## src/rtl/mem_arbiter.sv

```systemverilog
// Shares one memory port between the core and the debug/loader requester.
// Round-robin on ties, alignment rejection, and a BUSY timeout so no requester can wedge memory.
module mem_arbiter #(
  parameter int unsigned TIMEOUT = 16
) (
  input  logic        clk,
  input  logic        reset,
  input  logic        c_req,
  input  logic        c_we,
  input  logic        c_unsigned,
  input  logic [1:0]  c_size,
  input  logic [31:0] c_addr,
  input  logic [31:0] c_wdata,
  output logic        c_ack,
  output logic [31:0] c_rdata,
  output logic        c_fault,
  input  logic        d_req,
  input  logic        d_we,
  input  logic        d_unsigned,
  input  logic [1:0]  d_size,
  input  logic [31:0] d_addr,
  input  logic [31:0] d_wdata,
  output logic        d_ack,
  output logic [31:0] d_rdata,
  output logic        d_fault,
  output logic        m_valid,
  output logic        m_we,
  output logic        m_unsigned,
  output logic [1:0]  m_size,
  output logic [31:0] m_addr,
  output logic [31:0] m_wdata,
  input  logic        m_done,
  input  logic [31:0] m_rdata,
  input  logic        m_fault
);

  localparam int unsigned CNT_W = $clog2(TIMEOUT + 1);

  typedef enum logic [1:0] {IDLE, BUSY, ACK} state_t;

  state_t state, state_nxt;
  logic             last_d, last_d_nxt;
  logic             win_d, win_d_nxt;
  logic [CNT_W-1:0] cnt, cnt_nxt;

  logic        m_valid_nxt, m_we_nxt, m_unsigned_nxt;
  logic [1:0]  m_size_nxt;
  logic [31:0] m_addr_nxt, m_wdata_nxt;
  logic        c_ack_nxt, c_fault_nxt, d_ack_nxt, d_fault_nxt;
  logic [31:0] c_rdata_nxt, d_rdata_nxt;

  // Debug wins only if core is idle or core won last time.
  logic        sel_d;
  logic        req_we, req_unsigned, misaligned;
  logic [1:0]  req_size;
  logic [31:0] req_addr, req_wdata;

  assign sel_d        = d_req & (~c_req | ~last_d);
  assign req_we       = sel_d ? d_we       : c_we;
  assign req_unsigned = sel_d ? d_unsigned : c_unsigned;
  assign req_size     = sel_d ? d_size     : c_size;
  assign req_addr     = sel_d ? d_addr     : c_addr;
  assign req_wdata    = sel_d ? d_wdata    : c_wdata;
  assign misaligned   = (req_size == 2'b11) ||
                        (req_size == 2'b01 && req_addr[0]) ||
                        (req_size == 2'b10 && req_addr[1:0] != 2'b00);

  always_comb begin
    state_nxt      = state;
    last_d_nxt     = last_d;
    win_d_nxt      = win_d;
    cnt_nxt        = cnt;
    m_valid_nxt    = m_valid;
    m_we_nxt       = m_we;
    m_unsigned_nxt = m_unsigned;
    m_size_nxt     = m_size;
    m_addr_nxt     = m_addr;
    m_wdata_nxt    = m_wdata;
    c_ack_nxt      = 1'b0;
    c_rdata_nxt    = 32'h0;
    c_fault_nxt    = 1'b0;
    d_ack_nxt      = 1'b0;
    d_rdata_nxt    = 32'h0;
    d_fault_nxt    = 1'b0;

    unique case (state)
      IDLE: begin
        if (c_req || d_req) begin
          win_d_nxt      = sel_d;
          last_d_nxt     = sel_d;
          m_we_nxt       = req_we;
          m_unsigned_nxt = req_unsigned;
          m_size_nxt     = req_size;
          m_addr_nxt     = req_addr;
          m_wdata_nxt    = req_wdata;
          if (misaligned) begin
            state_nxt   = ACK;
            c_ack_nxt   = ~sel_d;
            c_fault_nxt = ~sel_d;
            d_ack_nxt   = sel_d;
            d_fault_nxt = sel_d;
          end else begin
            state_nxt   = BUSY;
            m_valid_nxt = 1'b1;
            cnt_nxt     = '0;
          end
        end
      end
      BUSY: begin
        cnt_nxt = cnt + CNT_W'(1);
        if (m_done) begin
          state_nxt   = ACK;
          m_valid_nxt = 1'b0;
          c_ack_nxt   = ~win_d;
          d_ack_nxt   = win_d;
          c_fault_nxt = ~win_d & m_fault;
          d_fault_nxt = win_d & m_fault;
          c_rdata_nxt = (~win_d & ~m_we) ? m_rdata : 32'h0;
          d_rdata_nxt = (win_d & ~m_we) ? m_rdata : 32'h0;
        end else if (cnt == CNT_W'(TIMEOUT - 1)) begin
          state_nxt   = ACK;
          m_valid_nxt = 1'b0;
          c_ack_nxt   = ~win_d;
          d_ack_nxt   = win_d;
          c_fault_nxt = ~win_d;
          d_fault_nxt = win_d;
        end
      end
      ACK: state_nxt = IDLE;
      default: state_nxt = IDLE;
    endcase
  end

  always_ff @(posedge clk) begin
    if (!reset) begin
      state      <= IDLE;
      last_d     <= 1'b1;
      win_d      <= 1'b0;
      cnt        <= '0;
      m_valid    <= 1'b0;
      m_we       <= 1'b0;
      m_unsigned <= 1'b0;
      m_size     <= 2'b00;
      m_addr     <= 32'h0;
      m_wdata    <= 32'h0;
      c_ack      <= 1'b0;
      c_rdata    <= 32'h0;
      c_fault    <= 1'b0;
      d_ack      <= 1'b0;
      d_rdata    <= 32'h0;
      d_fault    <= 1'b0;
    end else begin
      state      <= state_nxt;
      last_d     <= last_d_nxt;
      win_d      <= win_d_nxt;
      cnt        <= cnt_nxt;
      m_valid    <= m_valid_nxt;
      m_we       <= m_we_nxt;
      m_unsigned <= m_unsigned_nxt;
      m_size     <= m_size_nxt;
      m_addr     <= m_addr_nxt;
      m_wdata    <= m_wdata_nxt;
      c_ack      <= c_ack_nxt;
      c_rdata    <= c_rdata_nxt;
      c_fault    <= c_fault_nxt;
      d_ack      <= d_ack_nxt;
      d_rdata    <= d_rdata_nxt;
      d_fault    <= d_fault_nxt;
    end
  end

endmodule
```

## config.mk

```make
export PLATFORM = ihp-sg13g2
export DESIGN_NAME = mem_arbiter
export DESIGN_NICKNAME = d
export VERILOG_FILES = /design/src/rtl/mem_arbiter.sv
export SDC_FILE = /design/constraint.sdc
export NUM_CORES = 1
export LEC_CHECK = 0
export ABC_AREA = 1
export ABC_CLOCK_PERIOD_IN_PS = 2980
export BUFFER_PORTS_ARGS = -buffer_cell sg13g2_buf_4
export CAP_MARGIN = 20
export CORE_MARGIN = 20
export CORE_UTILIZATION = 51
export DETAILED_ROUTE_END_ITERATION = 8
export HOLD_SLACK_MARGIN = 0.12
export PLACE_DENSITY = 0.83
export SLEW_MARGIN = 25
export SYNTH_ARGS = -nofsm -noshare
export SYNTH_HDL_FRONTEND = slang
export SYNTH_SLANG_ARGS = --single-unit
```

## constraint.sdc

```tcl
create_clock -name clk -period 2.98 [get_ports clk]
set_clock_uncertainty 0.1 [all_clocks]
set_input_delay 0.149 -clock clk [delete_from_list [all_inputs] [get_ports clk]]
set_output_delay 0.149 -clock clk [all_outputs]
set_load 0.03 [all_outputs]
```

==> impl_metrics.xml, run 1 <==
<?xml version="1.0" encoding="UTF-8"?>
<metrics>
  <group name="clock_network">
    <metric name="cts_repair_resize_count" unit="">0</metric>
    <metric name="clockRootBuffer" unit="">sg13g2_buf_8</metric>
    <metric name="cts_setup_buffers" unit="">0</metric>
    <metric name="cts_hold_buffers" unit="">181</metric>
    <metric name="cts-root-to-sink-buffers" unit="">3</metric>
    <metric name="numCtsBuffers" unit="">49</metric>
    <metric name="tritoncts_num_sinks" unit="">146</metric>
    <metric name="cts_htree_levels" unit="">5</metric>
  </group>
  <group name="floorplan">
    <metric name="die_span_x" unit="µm">186</metric>
    <metric name="placement_rows" unit="">37</metric>
    <metric name="floorplan.die.height" unit="µm">186</metric>
    <metric name="i_o_pins" unit="">311</metric>
    <metric name="effective_utilization_at_floorplan" unit="%">53.4</metric>
  </group>
  <group name="synthesis">
    <metric name="synth.avg_cell_area" unit="µm²">18.8</metric>
    <metric name="post_synth_inst_count" unit="">578</metric>
    <metric name="seq_total_area_yosys" unit="%">65.9</metric>
    <metric name="synth.lib_cells_used.distinct" unit="">24</metric>
    <metric name="synth.cell_area" unit="µm²">10900</metric>
    <metric name="synth.ff_latch_count" unit="">146</metric>
    <metric name="yosysWarningCount" unit="">1</metric>
  </group>
  <group name="run_status">
    <metric name="stop_error" unit="">[ERROR DPL-0038] Utilization greater than 100%, impossible to legalize</metric>
    <metric name="run_status" unit="">did not finish</metric>
    <metric name="stop_stage" unit="">clock tree synthesis (4_1_cts)</metric>
  </group>
  <group name="placed_design">
    <metric name="gp_congestion" unit="">0.646</metric>
    <metric name="numPortBuffers" unit="">310</metric>
    <metric name="detailed_place_hpwl" unit="mm">27.2</metric>
  </group>
</metrics>
-- cells by family after synthesis --
logic type	synth area share, %
xor gates and xnor gates	0.134
AOI/OAI and AO/OA	13.8
buffers and inverters	5.72
other	0.0668
and+or+nand+nor	14.4
DFF	65.9
-- metrics by stage --
step / std cells / area [µm²] / utilization (%) / setup WS, ps / hold slack (ps)
2_1_floorplan: 723 / 11900 / - / 1920 / 146
3_3_place_gp: 1047 / 16400 / 80.8 / 1170 / 194
3_5_place_dp: 1047 / 16400 / 80.8 / 1030 / 204
-- synthesized netlist by cell type --
master | instances | area [µm²]
sg13g2_tiehi | 1 | 7.26
sg13g2_a21oi_1 | 70 | 635
sg13g2_buf_4 | 5 | 72.6
sg13g2_dfrbpq_1 | 146 | 7150
sg13g2_inv_2 | 1 | 7.26
sg13g2_a221oi_1 | 8 | 116
sg13g2_xnor2_1 | 1 | 14.5
sg13g2_nor2_2 | 6 | 65.3
sg13g2_buf_1 | 16 | 116
sg13g2_nand2_1 | 73 | 530
sg13g2_o21ai_1 | 7 | 63.5
sg13g2_a21oi_2 | 5 | 72.6
sg13g2_nand2_2 | 7 | 76.2
sg13g2_nand2b_1 | 8 | 72.6
sg13g2_buf_2 | 16 | 145
sg13g2_nor3_1 | 2 | 18.1
sg13g2_nor2b_1 | 9 | 81.6
sg13g2_nor2b_2 | 1 | 12.7
sg13g2_inv_1 | 47 | 256
sg13g2_nand3b_1 | 4 | 50.8
sg13g2_a22oi_1 | 56 | 608
sg13g2_nor2_1 | 76 | 552
sg13g2_buf_8 | 1 | 23.6
sg13g2_nand3_1 | 12 | 109
==> run 2: changes to the inputs <==
--- a/config.mk
+++ b/config.mk
@@ -10,10 +10,9 @@
 export BUFFER_PORTS_ARGS = -buffer_cell sg13g2_buf_4
 export CAP_MARGIN = 20
 export CORE_MARGIN = 20
-export CORE_UTILIZATION = 51
+export CORE_UTILIZATION = 40
 export DETAILED_ROUTE_END_ITERATION = 8
-export HOLD_SLACK_MARGIN = 0.12
-export PLACE_DENSITY = 0.83
+export PLACE_DENSITY_LB_ADDON = 0.15
 export SLEW_MARGIN = 25
 export SYNTH_ARGS = -nofsm -noshare
 export SYNTH_HDL_FRONTEND = slang
==> impl_metrics.xml, run 2 <==
<?xml version="1.0" encoding="UTF-8"?>
<metrics>
  <group name="power_and_ir_drop">
    <metric name="power.leakage" unit="nW">574</metric>
    <metric name="total_power" unit="mW">6.14</metric>
    <metric name="cellPowerDensity" unit="nW/µm²">295</metric>
    <metric name="vdd_ir_drop_max" unit="µV">5560</metric>
  </group>
  <group name="detailed_routing">
    <metric name="vias" unit="">6478</metric>
    <metric name="firstDrtPassIters" unit="">5</metric>
    <metric name="drtAntennaViolNets" unit="">0</metric>
    <metric name="initial_drc_count" unit="">409</metric>
    <metric name="drc_errors" unit="">0</metric>
    <metric name="metal4RoutedLength" unit="mm">1.83</metric>
    <metric name="wirelength_metal2" unit="mm">19.5</metric>
    <metric name="route.detailed.wl_per_inst" unit="µm">28.9</metric>
    <metric name="dr_wl_metal3" unit="mm">15.7</metric>
    <metric name="wirelength" unit="mm">37.0</metric>
    <metric name="route.top_layer_used" unit="">Metal5</metric>
    <metric name="avgViaCountPerCell" unit="">5.06</metric>
  </group>
  <group name="clock_network">
    <metric name="clkSlewWorstSetupHoldPaths" unit="ps">30</metric>
    <metric name="numCtsBuffers" unit="">49</metric>
    <metric name="clockRootBuffer" unit="">sg13g2_buf_8</metric>
    <metric name="cts_tree" unit="">done</metric>
    <metric name="cts_hold_buffers" unit="">171</metric>
    <metric name="cts_htree_levels" unit="">5</metric>
    <metric name="cts-root-to-sink-buffers" unit="">3</metric>
    <metric name="clk-insertion-delay-late" unit="ps">360</metric>
    <metric name="tritoncts_num_sinks" unit="">146</metric>
    <metric name="cts_setup_buffers" unit="">0</metric>
    <metric name="cts_repair_resize_count" unit="">0</metric>
  </group>
  <group name="timing">
    <metric name="fanout_violations" unit="">1</metric>
    <metric name="fmax" unit="MHz">440</metric>
    <metric name="drv_slew" unit="">0</metric>
    <metric name="slew_headroom" unit="%">85.7</metric>
    <metric name="layout_worst_path_cycle_share" unit="%">76.2</metric>
    <metric name="max_slew.worst_pin.slew" unit="ps">359</metric>
    <metric name="sum_of_negative_setup_slack" unit="ps">0</metric>
    <metric name="rsz0062_at_grt" unit="">false</metric>
    <metric name="min_period" unit="ps">2270</metric>
    <metric name="worst_slack" unit="ps">708</metric>
    <metric name="setup_violations" unit="">0</metric>
    <metric name="min_hold_slack" unit="ps">-11.6</metric>
    <metric name="hold_viol_final" unit="">1</metric>
  </group>
  <group name="floorplan">
    <metric name="tap-cell-count" unit="">0</metric>
    <metric name="placement_rows" unit="">42</metric>
    <metric name="floorplan.die.height" unit="µm">205</metric>
    <metric name="fp.coreArea" unit="µm²">26100</metric>
    <metric name="i_o_pins" unit="">311</metric>
    <metric name="fp.dieArea" unit="µm²">41900</metric>
    <metric name="effective_utilization_at_floorplan" unit="%">41.7</metric>
    <metric name="die_span_x" unit="µm">205</metric>
  </group>
  <group name="min_path">
    <metric name="worstHoldPathType" unit="">in2reg</metric>
    <metric name="timing.hold.worst.start" unit="">c_wdata[4]</metric>
  </group>
  <group name="synthesis">
    <metric name="area_share_of_and_or_nand_nor_cells_after_synthesis" unit="%">14.4</metric>
    <metric name="synth.top_cells.by_area" unit="">sg13g2_dfrbpq_1 66%, sg13g2_a21oi_1 5.8%, sg13g2_a22oi_1 5.6%</metric>
    <metric name="post_synth_mux_area_share" unit="%">0</metric>
    <metric name="synth-compound-area-share" unit="%">13.8</metric>
    <metric name="xor_xnor_share_of_the_synthesized_area" unit="%">0.134</metric>
    <metric name="synth.lib_cells_used.distinct" unit="">24</metric>
    <metric name="synthMostInstantiatedCell" unit="">sg13g2_dfrbpq_1</metric>
    <metric name="synth.ff_latch_count" unit="">146</metric>
    <metric name="synth.avg_cell_area" unit="µm²">18.8</metric>
    <metric name="yosysWarningCount" unit="">1</metric>
    <metric name="synth_largest_type_area_fraction" unit="%">65.9</metric>
    <metric name="post_synth_inst_count" unit="">578</metric>
    <metric name="ys.flop_type" unit="">sg13g2_dfrbpq_1</metric>
    <metric name="combinational_family_with_the_most_area_after_synthesis" unit="">simple AND/OR/NAND/NOR gates</metric>
    <metric name="synth.cell_area" unit="µm²">10900</metric>
    <metric name="seq_total_area_yosys" unit="%">65.9</metric>
    <metric name="synth_top_cell_by_area" unit="">sg13g2_dfrbpq_1</metric>
    <metric name="synth.cells.most_frequent" unit="">146 x sg13g2_dfrbpq_1, 76 x sg13g2_nor2_1, 73 x sg13g2_nand2_1</metric>
  </group>
  <group name="placed_design">
    <metric name="dp_cells" unit="">1047</metric>
    <metric name="numPortBuffers" unit="">310</metric>
    <metric name="detailed_place_hpwl" unit="mm">24.8</metric>
    <metric name="placement.setup.worst_slack" unit="ps">1030</metric>
    <metric name="gp_congestion" unit="">0.622</metric>
    <metric name="dpl-instance-area" unit="µm²">16400</metric>
  </group>
  <group name="worst_setup_path">
    <metric name="timing.critical_path.from" unit="">state[1]$_SDFFE_PN0P_</metric>
    <metric name="criticalPathCategory" unit="">reg2reg</metric>
    <metric name="critical_path.max_fanout" unit="">8</metric>
    <metric name="cp.arrival" unit="ps">2420</metric>
    <metric name="crit_path_capture_type" unit="">flip-flop</metric>
    <metric name="critPathRequiredTime" unit="ps">3130</metric>
    <metric name="startpoint_type" unit="">flip-flop</metric>
    <metric name="worstReg2RegStart" unit="">state[1]$_SDFFE_PN0P_</metric>
  </group>
  <group name="finish">
    <metric name="finished_core_util" unit="%">79.8</metric>
    <metric name="layout.cell_area.non_filler" unit="µm²">20800</metric>
    <metric name="n_antenna_cell" unit="">0</metric>
    <metric name="layout.nets" unit="">1443</metric>
    <metric name="highest_count_cells_in_the_layout_ignoring_fill_and_taps" unit="">310 x sg13g2_buf_4, 171 x sg13g2_dlygate4sd3_1, 146 x sg13g2_dfrbpq_1, 146 x sg13g2_tiehi, 76 x sg13g2_nor2_1</metric>
    <metric name="drive_above_1_share" unit="%">29.6</metric>
    <metric name="non_filler_instance_count_after_layout" unit="">1281</metric>
    <metric name="flow.area_growth_from_synthesis" unit="%">91.6</metric>
    <metric name="final_common_cell" unit="">sg13g2_buf_4</metric>
  </group>
  <group name="global_routing">
    <metric name="grt_util_all_layers" unit="%">11.6</metric>
    <metric name="first_global_vias" unit="">6758</metric>
    <metric name="global_route_wire_length_before_repair" unit="mm">53.5</metric>
    <metric name="grt_max_degree" unit="">17</metric>
    <metric name="antenna_found_initial" unit="">0</metric>
    <metric name="gr-total-overflow" unit="">0</metric>
  </group>
  <group name="run_status">
    <metric name="run_status" unit="">complete, but fails checks</metric>
    <metric name="failed_checks" unit="">hold timing, fanout limit</metric>
  </group>
  <group name="flow_run">
    <metric name="cap_viol_max_count" unit="">0</metric>
  </group>
</metrics>
[run 2: final cells by class]
cell class / count / area [µm²]
fillers: 919 / 5260
clock buffers: 49 / 1500
multi-input cells: 345 / 3080
inverters: 48 / 263
repair buffers: 533 / 7670
flip-flops and latches: 146 / 7150
clock inverters: 14 / 76.2
tie cells: 146 / 1060
[run 2: logic make-up after synthesis]
family	after synthesis
AOI/OAI and AO/OA	146
xor gates and xnor gates	1
buffers and inverters	86
DFF	146
other	1
and+or+nand+nor	198
[run 2: power breakdown]
part           total (mW)  internal (mW)  switching, mW
combinational       0.946          0.501          0.445
sequential           2.88           2.83         0.0551
clock                2.32           1.60          0.711
[run 2: worst paths after layout]
kind,endpoint,slack [ps],cells after the start
max,m_wdata[2]$_SDFFE_PN0P_,710,12
min,m_wdata[4]$_SDFFE_PN0P_,-10,3
max reg2reg,m_wdata[2]$_SDFFE_PN0P_,710,12
min reg2reg,cnt[4]$_SDFFE_PN0P_,210,2
[run 2: critical path: stages (launching register included)]
cell and delay, ps:
sg13g2_dfrbpq_1 220, sg13g2_nor2_2 60, sg13g2_inv_1 40, sg13g2_nor2_2 50, sg13g2_inv_2 110, sg13g2_buf_1 200
sg13g2_buf_1 210, sg13g2_buf_1 170, sg13g2_buf_1 190, sg13g2_buf_1 200, sg13g2_a22oi_1 130, sg13g2_a21oi_1 90
sg13g2_dlygate4sd3_1 380
[run 2: layer usage]
metal	up-vias	track usage, %
Metal1	3304	-
Metal2	2918	30.2
Metal3	250	17.1
Metal4	6	0.706
Metal5	-	0
(Power assumes the default switching activity.)
